## config.mk

```make
export PLATFORM = ihp-sg13g2
export DESIGN_NAME = ch_est_frame_ctrl_flat
export DESIGN_NICKNAME = d
export VERILOG_FILES = /design/src/rtl/ch_est_frame_ctrl_if.sv /design/src/rtl/ch_est_frame_ctrl.sv /design/src/flat_wrapper.sv
export SDC_FILE = /design/constraint.sdc
export NUM_CORES = 1
export LEC_CHECK = 0
export BUFFER_PORTS_ARGS = -buffer_cell sg13g2_buf_2
export CORE_MARGIN = 18
export CORE_UTILIZATION = 55
export CTS_CLUSTER_DIAMETER = 80
export DETAILED_ROUTE_END_ITERATION = 16
export PLACE_DENSITY_LB_ADDON = 0.12
export SYNTH_ARGS = -nofsm -noshare
export SYNTH_HDL_FRONTEND = slang
export SYNTH_SLANG_ARGS = --single-unit
```

## constraint.sdc

```tcl
create_clock -name CLK_I -period 2.2 [get_ports CLK_I]
set_input_delay 0.33 -clock CLK_I [delete_from_list [all_inputs] [get_ports CLK_I]]
set_output_delay 0.33 -clock CLK_I [all_outputs]
set_load 0.01 [all_outputs]
```

## src/rtl/ch_est_frame_ctrl_if.sv

```systemverilog
// rtl/ch_est_frame_ctrl_if.sv - upstream/downstream bus bundle for ch_est_frame_ctrl (CH_EST_FRM_STAT_EN adds stats)
interface ch_est_frame_ctrl_if #(
  parameter int SC_W  = 8,
  parameter int SYM_W = 8
);
  logic [31:0]      DAT_I;
  logic             CYC_I;
  logic             STB_I;
  logic             WE_I;
  logic             ACK_O;
  logic [SYM_W-1:0] NSYM_I;
  logic [31:0]      DAT_O;
  logic             CYC_O;
  logic             STB_O;
  logic             WE_O;
  logic             ACK_I;
  logic             PRE_O;
  logic [SC_W-1:0]  SC_IDX_O;
  logic [SYM_W-1:0] SYM_IDX_O;
  logic             FRM_ERR_O;
`ifdef CH_EST_FRM_STAT_EN
  logic [15:0]      FRM_CNT_O;
  logic [7:0]       ERR_CNT_O;
`endif

  modport slave (
`ifdef CH_EST_FRM_STAT_EN
    output FRM_CNT_O, output ERR_CNT_O,
`endif
    input  DAT_I, input CYC_I, input STB_I, input WE_I, input NSYM_I, input ACK_I,
    output ACK_O, output DAT_O, output CYC_O, output STB_O, output WE_O,
    output PRE_O, output SC_IDX_O, output SYM_IDX_O, output FRM_ERR_O
  );

  modport master (
`ifdef CH_EST_FRM_STAT_EN
    input  FRM_CNT_O, input ERR_CNT_O,
`endif
    output DAT_I, output CYC_I, output STB_I, output WE_I, output NSYM_I, output ACK_I,
    input  ACK_O, input DAT_O, input CYC_O, input STB_O, input WE_O,
    input  PRE_O, input SC_IDX_O, input SYM_IDX_O, input FRM_ERR_O
  );
endinterface

```

## src/rtl/ch_est_frame_ctrl.sv

```systemverilog
// rtl/ch_est_frame_ctrl.sv - frame scheduler ahead of the channel estimator; CH_EST_FRM_STAT_EN adds frame/error counters
module ch_est_frame_ctrl #(
  parameter int NFFT  = 256,
  parameter int SC_W  = 8,
  parameter int SYM_W = 8
) (
  input logic               CLK_I,
  input logic               RST_I,
  ch_est_frame_ctrl_if.slave bus
);
  typedef enum logic [2:0] {IDLE, PRE, DATA, DRAIN, FLUSH} state_e;

  localparam logic [SC_W-1:0] SC_LAST = SC_W'(NFFT - 1);

  state_e           state_q;
  logic [SC_W-1:0]  sc_q;
  logic [SYM_W-1:0] sym_q;
  logic [SYM_W-1:0] nsym_q;
  logic [31:0]      dat_q;
  logic             stb_q;
  logic             cyc_q;
  logic             pre_q;
  logic [SC_W-1:0]  sc_idx_q;
  logic [SYM_W-1:0] sym_idx_q;
  logic             err_q;
  logic             flushed_q;
`ifdef CH_EST_FRM_STAT_EN
  logic             trunc_q;
  logic [15:0]      frm_cnt_q;
  logic [7:0]       err_cnt_q;
`endif

  logic ack;
  logic xfer_in;
  logic xfer_out;
  logic empty;
  logic fwd;

  always_comb begin
    ack = 1'b0;
    case (state_q)
      PRE, DATA: ack = ~stb_q | bus.ACK_I;
      FLUSH:     ack = 1'b1;
      default:   ack = 1'b0;
    endcase
  end

  assign xfer_in  = bus.CYC_I & bus.STB_I & bus.WE_I & ack;
  assign xfer_out = stb_q & bus.ACK_I;
  assign empty    = ~stb_q | xfer_out;
  assign fwd      = xfer_in & ((state_q == PRE) | (state_q == DATA));

  always_ff @(posedge CLK_I or negedge RST_I) begin
    if (!RST_I) begin
      state_q   <= IDLE;
      sc_q      <= '0;
      sym_q     <= '0;
      nsym_q    <= '0;
      dat_q     <= '0;
      stb_q     <= 1'b0;
      cyc_q     <= 1'b0;
      pre_q     <= 1'b0;
      sc_idx_q  <= '0;
      sym_idx_q <= '0;
      err_q     <= 1'b0;
      flushed_q <= 1'b0;
`ifdef CH_EST_FRM_STAT_EN
      trunc_q   <= 1'b0;
      frm_cnt_q <= '0;
      err_cnt_q <= '0;
`endif
    end else begin
      err_q <= 1'b0;

      // Output stage: a load wins over a drain so back-to-back transfers leave no bubble.
      if (fwd) begin
        dat_q     <= bus.DAT_I;
        stb_q     <= 1'b1;
        pre_q     <= (state_q == PRE);
        sc_idx_q  <= sc_q;
        sym_idx_q <= sym_q;
      end else if (xfer_out) begin
        stb_q <= 1'b0;
      end

      case (state_q)
        IDLE: begin
          if (bus.CYC_I) begin
            nsym_q    <= bus.NSYM_I;
            sc_q      <= '0;
            sym_q     <= '0;
            cyc_q     <= 1'b1;
            state_q   <= PRE;
`ifdef CH_EST_FRM_STAT_EN
            trunc_q   <= 1'b0;
`endif
          end
        end

        PRE, DATA: begin
          if (!bus.CYC_I) begin
            err_q   <= 1'b1;
            state_q <= DRAIN;
`ifdef CH_EST_FRM_STAT_EN
            trunc_q <= 1'b1;
`endif
          end else if (xfer_in) begin
            if (sc_q == SC_LAST) begin
              sc_q <= '0;
              // sym_q is 0 during the preamble, so nsym=0 ends the frame right after it.
              if (sym_q == nsym_q) begin
                state_q <= DRAIN;
              end else begin
                sym_q   <= sym_q + SYM_W'(1);
                state_q <= DATA;
              end
            end else begin
              sc_q <= sc_q + SC_W'(1);
            end
          end
        end

        DRAIN: begin
          if (empty) begin
            cyc_q     <= 1'b0;
            flushed_q <= 1'b0;
            state_q   <= bus.CYC_I ? FLUSH : IDLE;
`ifdef CH_EST_FRM_STAT_EN
            if (!trunc_q) frm_cnt_q <= frm_cnt_q + 16'd1;
`endif
          end
        end

        FLUSH: begin
          if (xfer_in && !flushed_q) begin
            err_q     <= 1'b1;
            flushed_q <= 1'b1;
          end
          if (!bus.CYC_I) state_q <= IDLE;
        end

        default: state_q <= IDLE;
      endcase

`ifdef CH_EST_FRM_STAT_EN
      if (err_q && (err_cnt_q != 8'hFF)) err_cnt_q <= err_cnt_q + 8'd1;
`endif
    end
  end

  assign bus.ACK_O     = ack;
  assign bus.DAT_O     = dat_q;
  assign bus.CYC_O     = cyc_q;
  assign bus.STB_O     = stb_q;
  assign bus.WE_O      = stb_q;
  assign bus.PRE_O     = pre_q;
  assign bus.SC_IDX_O  = sc_idx_q;
  assign bus.SYM_IDX_O = sym_idx_q;
  assign bus.FRM_ERR_O = err_q;
`ifdef CH_EST_FRM_STAT_EN
  assign bus.FRM_CNT_O = frm_cnt_q;
  assign bus.ERR_CNT_O = err_cnt_q;
`endif
endmodule
```

## src/flat_wrapper.sv

```systemverilog
// flat-port wrapper written by rule: the top's interface ports become plain ports
module ch_est_frame_ctrl_flat 
#(
  parameter int NFFT  = 256,
  parameter int SC_W  = 8,
  parameter int SYM_W = 8
)
  (CLK_I, RST_I, bus_DAT_I, bus_CYC_I, bus_STB_I, bus_WE_I, bus_NSYM_I, bus_ACK_I, bus_ACK_O, bus_DAT_O, bus_CYC_O, bus_STB_O, bus_WE_O, bus_PRE_O, bus_SC_IDX_O, bus_SYM_IDX_O, bus_FRM_ERR_O);
  ch_est_frame_ctrl_if #(.SC_W(SC_W), .SYM_W(SYM_W)) bus_i ();
  input logic CLK_I;
  input logic RST_I;
  input wire logic [$bits(bus_i.DAT_I)-1:0] bus_DAT_I;
  input wire logic [$bits(bus_i.CYC_I)-1:0] bus_CYC_I;
  input wire logic [$bits(bus_i.STB_I)-1:0] bus_STB_I;
  input wire logic [$bits(bus_i.WE_I)-1:0] bus_WE_I;
  input wire logic [$bits(bus_i.NSYM_I)-1:0] bus_NSYM_I;
  input wire logic [$bits(bus_i.ACK_I)-1:0] bus_ACK_I;
  output wire logic [$bits(bus_i.ACK_O)-1:0] bus_ACK_O;
  output wire logic [$bits(bus_i.DAT_O)-1:0] bus_DAT_O;
  output wire logic [$bits(bus_i.CYC_O)-1:0] bus_CYC_O;
  output wire logic [$bits(bus_i.STB_O)-1:0] bus_STB_O;
  output wire logic [$bits(bus_i.WE_O)-1:0] bus_WE_O;
  output wire logic [$bits(bus_i.PRE_O)-1:0] bus_PRE_O;
  output wire logic [$bits(bus_i.SC_IDX_O)-1:0] bus_SC_IDX_O;
  output wire logic [$bits(bus_i.SYM_IDX_O)-1:0] bus_SYM_IDX_O;
  output wire logic [$bits(bus_i.FRM_ERR_O)-1:0] bus_FRM_ERR_O;
  assign bus_i.DAT_I = bus_DAT_I;
  assign bus_i.CYC_I = bus_CYC_I;
  assign bus_i.STB_I = bus_STB_I;
  assign bus_i.WE_I = bus_WE_I;
  assign bus_i.NSYM_I = bus_NSYM_I;
  assign bus_i.ACK_I = bus_ACK_I;
  assign bus_ACK_O = bus_i.ACK_O;
  assign bus_DAT_O = bus_i.DAT_O;
  assign bus_CYC_O = bus_i.CYC_O;
  assign bus_STB_O = bus_i.STB_O;
  assign bus_WE_O = bus_i.WE_O;
  assign bus_PRE_O = bus_i.PRE_O;
  assign bus_SC_IDX_O = bus_i.SC_IDX_O;
  assign bus_SYM_IDX_O = bus_i.SYM_IDX_O;
  assign bus_FRM_ERR_O = bus_i.FRM_ERR_O;
  ch_est_frame_ctrl #(.NFFT(NFFT), .SC_W(SC_W), .SYM_W(SYM_W)) u_core (.CLK_I(CLK_I), .RST_I(RST_I), .bus(bus_i));
endmodule
```

* After elaboration in Yosys (flattened, before gate mapping)
Index checks and enable logic that the tools add are counted.
Operators by class: shift-type cells 0, multiplexer cells 30, $mul 0, equal/unequal tests 16, reduce and logical (&&, ||, !) cells 14, div/mod/pow operators 0, bitwise gates (word level) 9, magnitude comparators 0, add/subtract/negate cells 2
Operator list (count):
- 8-bit two-way mux | 8
- 8-bit case mux with 2 select lines | 2
- 3-bit two-way mux | 7
- 8-bit by 1-bit adder with 8-bit output (second input constant) | 2
- 3-bit case mux with 4 select lines | 1
- 8-bit equality test | 1
- 8-bit equality test (second input constant) | 1
- 1-bit two-way mux | 8
- 2-bit by 1-bit inequality test with 1-bit output (second input constant) | 4
- 2-bit inequality test (second input constant) | 4
- 1-bit case mux with 2 select lines | 4
- 2-bit nonzero test | 4
- 3-bit by 2-bit equality test with 1-bit output (second input constant) | 2
- 3-bit by 2-bit inequality test with 1-bit output (second input constant) | 2
- 3-bit AND reduction | 2
- 6-bit AND reduction | 1
- 1-bit AND | 5
- 5-bit AND reduction | 1
- 4-bit AND reduction | 1
- 3-bit by 1-bit equality test with 1-bit output (second input constant) | 1
- 3-bit equality test (second input constant) | 1
- 3-bit logical NOT | 1
- 1-bit bitwise OR | 3
- 2-bit AND reduction | 1
- 4 further kinds | 4
Word-level totals: input bits 46, logic and storage cells 83, register bits 80, memory bits (writable) 0, memories 0, bits in latches 0, ROM bits 0

* Logic depth before layout (Yosys ltp)
Gate-level depths: netlist of run 1.
depth in word-level cells 7, mapped depth 8, gate-level depth less buffers 5

* Worst setup path after synthesis of run 1
No wires, ideal clock.
path type input-to-reg, from in bus_CYC_I, to reg u_core.sym_q[6], stages 7, buffers on the path 2, arrival time 1116 ps, setup slack 965 ps, data required time 2081 ps, cell sequence nand2b_1 -> or4_1 -> buf_4 -> buf_8 -> a221oi_1 -> a21oi_1 -> a21o_1
On the way: cells in the longest elaborated chain, start to end 5
RTL lines:
- start: declaration | line flat_wrapper.sv:13 | input wire logic [$bits(bus_i.CYC_I)-1:0] bus_CYC_I;
- 1-bit AND (3 in a row) | line ch_est_frame_ctrl.sv:48 | assign xfer_in = bus.CYC_I & bus.STB_I & bus.WE_I & ack;
- 2-bit by 1-bit inequality test with 1-bit output (no line)
- 6-bit AND reduction (no line) (*)
- end signal: assignment | line ch_est_frame_ctrl.sv:114 | sym_q <= sym_q + SYM_W'(1);
- end: declaration | line ch_est_frame_ctrl.sv:17 | logic [SYM_W-1:0] sym_q;
Mark *: on every way between the ends. The rest lies on a longest branch, timed or not. A chain may end at the register's enable or synchronous reset.

* Worst setup path after layout of run 1
from reg u_core.stb_q, in the netlist u_core.bus.STB_O, to out bus_ACK_O
On the way: cells in the longest elaborated chain, start to end 3
RTL lines:
- start: declaration | line ch_est_frame_ctrl.sv:20 | logic stb_q;
- start signal: assignment | line ch_est_frame_ctrl.sv:60 | stb_q <= 1'b0;
- start signal: assignment | line ch_est_frame_ctrl.sv:78 | stb_q <= 1'b1;
- start signal: assignment | line ch_est_frame_ctrl.sv:83 | stb_q <= 1'b0;
- 1-bit NOT | line ch_est_frame_ctrl.sv:42 | PRE, DATA: ack = ~stb_q | bus.ACK_I;
- 1-bit bitwise OR | line ch_est_frame_ctrl.sv:42
- 1-bit case mux with 2 select lines | line ch_est_frame_ctrl.sv:41 | case (state_q)
- end: declaration | line flat_wrapper.sv:18 | output wire logic [$bits(bus_i.ACK_O)-1:0] bus_ACK_O;
Every way passes these cells.

==> results of run 1 <==
[state kept, by name (all words and copies together) (netlist names)]
name,count
u_core.sc_q,8
u_core.bus.SYM_IDX_O,8
u_core.bus.STB_O,1
u_core.bus.PRE_O,1
u_core.flushed_q,1
u_core.bus.FRM_ERR_O,1
u_core.bus.DAT_O,32
u_core.bus.CYC_O,1
u_core.bus.SC_IDX_O,8
u_core.sym_q,8
u_core.nsym_q,8
u_core.state_q,3
[cell families after synthesis]
group,share of synthesized area [%]
and+or+nand+nor,11.8
muxes,12.9
DFF,59.2
AOI/OAI and AO/OA,9.24
buffers and inverters,4.00
xor gates and xnor gates,2.85
[power groups by stage]
| stage | combinational (uW) | clock (uW) | sequential (uW) |
|---|---|---|---|
| global route | 1430 | 981 | 3010 |
| CTS | 1310 | 924 | 2970 |
| global placement | 1270 | 0 | 2980 |
| finish | 1290 | 903 | 2960 |
| floorplan | 734 | 0 | 3010 |
| detailed placement | 1300 | 0 | 2990 |
[layout by cell type (no fill, tap or decap), types with 13 or more instances in the layout]
master / n
dfrbpq_1: 80
inv_1: 13
buf_2: 101
buf_8: 16
nor2_1: 20
nand2_1: 23
mux2_1: 47
o21ai_1: 19
buf_1: 31
a21o_1: 16
[routing by layer]
layer / track usage (%) / wire [um] / vias up
Metal5: 0 / 4 / -
Metal4: 0 / 141 / 3
Metal3: 13.0 / 5670 / 31
Metal2: 19.3 / 6010 / 1248
Metal1: - / - / 1442
[final timing paths]
path / start / end / slack [ns] / cells past startpoint
worst max-delay path: u_core.bus.STB_O$_DFFE_PN0P_ / bus_ACK_O / 0.54 / 6
worst min-delay path: bus_NSYM_I[4] / u_core.nsym_q[4]$_DFFE_PN0P_ / 0.19 / 2
worst max register to register: u_core.bus.STB_O$_DFFE_PN0P_ / u_core.bus.DAT_O[9]$_DFFE_PN0P_ / 0.61 / 6
worst min register to register: u_core.bus.SYM_IDX_O[3]$_DFFE_PN0P_ / u_core.bus.SYM_IDX_O[3]$_DFFE_PN0P_ / 0.29 / 2
max in group asynchronous: RST_I / u_core.bus.DAT_O[5]$_DFFE_PN0P_ / 1.45 / 3
min in group asynchronous: RST_I / u_core.sym_q[4]$_DFFE_PN0P_ / 0.23 / 1
[critical path, cell delays in order, from the launching register on]
cell      delay (ns)
dfrbpq_1        0.23
nor2b_1         0.29
nor2_1          0.10
nand2_1         0.10
a21oi_1         0.08
a21o_1          0.12
buf_2           0.08
[cell type report]
cell class | count | area [um2] | area share (%)
flip-flops and latches | 80 | 3920 | 49.3
clock buffers | 17 | 392 | 4.93
repair buffers | 132 | 1140 | 14.3
multi-input cells | 202 | 2430 | 30.6
inverters | 13 | 70.8 | 0.889
[stage by stage]
step	cells	area (um2)	setup slack, ns
finish	444	7960	0.543
global route	444	7960	0.403
CTS	444	7960	0.537
detailed placement	427	7560	0.514
global placement	427	7560	0.574
floorplan	311	6620	0.965
==> results.md, run 1 <==
- Status: finished, violations left
- Violated checks: fanout limit
- Warnings, synthesis: 1
- Setup crit start kind: flop
- Post-CTS Hold Buffers: 0
- Cells after Synth: 311
- Int Pwr: 3950 uW
- CP endpoint kind: primary output
- CP arrival: 1.33 ns
- Leak: 0.281 uW
- Largest cells by area after synthesis: dfrbpq_1, mux2_1, a21o_1
- Initial antenna violation count: 0
- H-tree depth: 4
- Synth Register Bits: 80
- Die area: 0.0212 mm2
- Top-area cell type share of the netlist area: 59.2%
- Hold WC Path Type: primary input to flop
- NetSw: 1200 uW
- DRC errors left: 0
- Max-fanout violation count: 1
- Placer Congestion: 0.540
- Post-route antenna net violation count: 0
- HPWL Detailed: 9.34 mm
- CP Class: flop to primary output
- First-pass detailed-route iteration total: 4
- Port bufs: 99
- Final Core Density: 68.7%
- Wire per inst: 26.6 um
- Post_cts resized: 0
- Synth top cells by count: dfrbpq_1, mux2_1, nand2_1
- Mapped cell area: 0.00662 mm2
- GRT Overall Usage: 7.89%
- Iter 0 DRT Violations: 143
- Clock transition at path regs: 0.03 ns
- Max-Cap Viols: 0
- Detailed Route WL: 11.8 mm
- Layout Nets: 492
- Final Hold Viols: 0
- Avg Synthesized Cell Area: 21.3 um2
- Vias in the first global route: 2,857
- Min Tclk post-route: 1.66 ns
- Seq/Total Area, Yosys: 59.2%
- Die Span X: 146 um
- Antenna cell count: 0
- CTS root buf: buf_4
- Clock Path Buffers: 2
- Max VDD drop: 0.00930 V
- Switching Fraction: 23.3%
- CTS Sinks: 80
- Hold slack: 0.186 ns
- CP max FO: 7
- Period utilization: 75.3%
- Setup violators final: 0
- RSZ-0062 raised after global routing: false
- Seq pwr share: 57.4%
- Starting density of the core: 57.1%
- First-pass GRT wire length: 18.8 mm
- Setup TNS: 0 ns
- Clock Latency Late Sink: 0.33 ns
- Clock power frac: 17.5%
- Top_reg_cell synth: dfrbpq_1
- Largest net degree at the start of global routing: 17
- Synth area leader: dfrbpq_1
- Most frequent cell after synthesis: dfrbpq_1
- Syn nets: 357
- Post-CTS Setup Inserts: 0
- Layout cell share with drive strength beyond 1: 27.0%
- Grt total ovfl: 0
- Num CTS Buffers: 17
- Fin. max-slew vios: 0
- Row cnt: 28
- Fin Clk Skew: 0.00403 ns
- Distinct cells, synth: 28
- Fmax: 604 MHz
- FILL cells: 539
- Crit path required time: 1.87 ns
- Vias per cell: 6.14
- Die height: 146 um
- Ports: 100
- Slew headroom: 83.6%
- Tapcells: 0
- Pwr Density: 647 mW/mm2
- Via Count: 2,724
- Comb power frac: 25.0%
- Area delta synth->final: 20.2%
- Worst Max-Slew Pin Slew: 0.411 ns
- CTS tree: done
- Total power: 5150 uW
- Core area: 0.0116 mm2
(Power assumes the default switching activity.)
==> run 2, diff against run 1 <==
--- a/config.mk
+++ b/config.mk
@@ -7,7 +7,7 @@
 export LEC_CHECK = 0
 export BUFFER_PORTS_ARGS = -buffer_cell sg13g2_buf_2
 export CORE_MARGIN = 18
-export CORE_UTILIZATION = 55
+export CORE_UTILIZATION = 53
 export CTS_CLUSTER_DIAMETER = 80
 export DETAILED_ROUTE_END_ITERATION = 16
 export PLACE_DENSITY_LB_ADDON = 0.12
==> constraint.sdc (replaced) <==
create_clock -name CLK_I -period 1.6 [get_ports CLK_I]
set_input_delay 0.24 -clock CLK_I [delete_from_list [all_inputs] [get_ports CLK_I]]
set_output_delay 0.24 -clock CLK_I [all_outputs]
set_load 0.01 [all_outputs]
==> run 2 against run 1 <==
Compared with the run above:
- the flow still finishes with violations (fanout limit)
- cell area grew 1.3%
- wire length grew 2.7%
- hold slack lost 0.084 ns
- non-clock buffer count grew 11
- global-route usage is essentially flat
- critical path depth is the same
- final cell count grew 2.5%
- register-to-register slack lost 0.36 ns
- worst setup slack lost 0.42 ns
- first-iteration DRC count grew 47%
- critical path type unchanged
- critical endpoint unchanged
==> results.md, run 2 (same netlist as run 1, synthesis figures left out) <==
- Seq pwr share: 57.0%
- Post-Layout Inst Area: 0.00806 mm2
- Fin. max-slew vios: 0
- Worst Max-Slew Pin Slew: 0.434 ns
- CP max FO: 8
- Num CTS Buffers: 17
- Initial antenna violation count: 0
- Worst Path Buf+Inv: 4
- Min Tclk post-route: 1.48 ns
- Setup TNS: 0 ns
- Tapcells: 0
- Wire per inst: 26.7 um
- Vias in the first global route: 2,940
- Worst slack at placement: 0.131 ns
- Fmax: 675 MHz
- Reg area: 0.00392 mm2
- H-tree depth: 4
- Leak: 0.314 uW
- Multi-input gate area: 0.00244 mm2
- Comb power frac: 25.6%
- CP arrival: 1.24 ns
- First-pass GRT wire length: 19.3 mm
- Layout Nets: 503
- CTS tree: done
- Critical-path cell list: buf_1 -> inv_1 -> buf_1 -> nor2_1 -> a21o_1 -> buf_2
- Int Pwr: 5450 uW
- Violated checks: fanout limit
- Switching Fraction: 23.5%
- Setup ws final: 0.118 ns
- Crit-path most repeated cell: buf_1
- RSZ-0062 raised after global routing: false
- Crit path required time: 1.36 ns
- Post-route antenna net violation count: 0
- Clock power frac: 17.4%
- Die area: 0.0218 mm2
- Fin Clk Skew: 0.00554 ns
- Final Core Density: 66.0%
- HPWL Detailed: 9.68 mm
- CP Class: flop to primary output
- Cell with the largest stage delay on the worst path: dfrbpq_1
- Vias per cell: 5.99
- CP top delay family: buffers and inverters
- Iter 0 DRT Violations: 210
- Detailed Route WL: 12.1 mm
- Starting density of the core: 54.2%
- Antenna cell count: 0
- First-pass detailed-route iteration total: 4
- Clock transition at path regs: 0.03 ns
- Period utilization: 92.6%
- Clock Latency Late Sink: 0.33 ns
- Pwr Density: 884 mW/mm2
- Placed cell area: 0.00766 mm2
- Slew headroom: 82.7%
- Area delta synth->final: 21.8%
- Placer Congestion: 0.514
- Max incr delay on CP: 0.19 ns
- Most frequent cells in the layout: buf_2, dfrbpq_1, mux2_1, buf_1, nand2_1
- Final Hold Viols: 0
- Setup crit start kind: flop
- Layout cell share with drive strength beyond 1: 28.6%
- Max-Cap Viols: 0
- Setup violators final: 0
- Hold WC Path Type: primary input to flop
- Ports: 100
- FILL cells: 579
- CP endpoint kind: primary output
- Via Count: 2,724
- Core area: 0.0122 mm2
- Port bufs: 99
- Status: finished, violations left
- Grt total ovfl: 0
- CTS root buf: buf_4
- Max-fanout violation count: 1
- Largest register FFs: 32
- Row cnt: 29
- Die Span X: 148 um
- DRC errors left: 0
- Die height: 148 um
- Clock Path Buffers: 2
- Max VDD drop: 0.00661 V
- CTS Sinks: 80
- Largest net degree at the start of global routing: 17
- GRT Overall Usage: 7.88%
- NetSw: 1680 uW
- Most common cell after layout, fill and taps aside: buf_2
==> run 2: repair_timing <==
item,in CTS,in global routing
gates resized for setup,0,3
hold buffers,0,0
endpoints found under the setup margin,0,1
setup buffers,0,0
hold endpoints to repair,0,0
==> run 2: worst paths after layout <==
kind                                                     startpoint                                  end  slack [ns]  cells past startpoint
worst max-delay path                  u_core.state_q[0]$_DFFE_PN0P_                            bus_ACK_O        0.12                      6
worst min-delay path                                  bus_DAT_I[30]     u_core.bus.DAT_O[30]$_DFFE_PN0P_        0.10                      2
worst max register to register        u_core.state_q[0]$_DFFE_PN0P_          u_core.sym_q[4]$_DFFE_PN0P_        0.25                      6
worst min register to register  u_core.bus.SYM_IDX_O[6]$_DFFE_PN0P_  u_core.bus.SYM_IDX_O[6]$_DFFE_PN0P_        0.28                      2
max in group asynchronous                                     RST_I   u_core.bus.SC_IDX_O[2]$_DFFE_PN0P_        0.98                      3
min in group asynchronous                                     RST_I        u_core.state_q[0]$_DFFE_PN0P_        0.25                      2
==> run 2: metrics by stage <==
stage	power, uW	cells	hold slack [ns]
after floorplan	5150	311	0.288
after global placement	5870	438	0.274
after detailed placement	5920	438	0.276
after CTS	7190	455	0.0804
after global routing	7500	455	0.0665
final	7130	455	0.102
==> run 2: final cells by class <==
type                            count  share of cell area, %
Clock buffer                       17                   4.86
Inverter                           13                  0.878
Multi-Input combinational cell    202                   30.2
Sequential cell                    80                   48.6
Timing Repair Buffer              143                   15.4
==> run 2: power groups by stage <==
stage          Clock [uW]  Combinational [uW]  Sequential, uW
2_1_floorplan           0                1010            4140
3_3_place_gp            0                1790            4080
3_5_place_dp            0                1830            4090
4_1_cts              1270                1850            4070
5_1_grt              1350                2020            4130
6_report             1240                1830            4060
==> run 2: metal layers <==
layer / wire length, um / GRT usage, %
Metal5: 0 / 0
Metal4: 149 / 0
Metal3: 5500 / 12.3
Metal2: 6500 / 20.2
==> run 2: worst reg2reg max path, stage delays in order, from the launching register on <==
cell and delay (ns):
dfrbpq_1 0.18, xnor2_1 0.18, or4_1 0.29, buf_2 0.14, nand2_1 0.07, nand4_1 0.21
o21ai_1 0.13
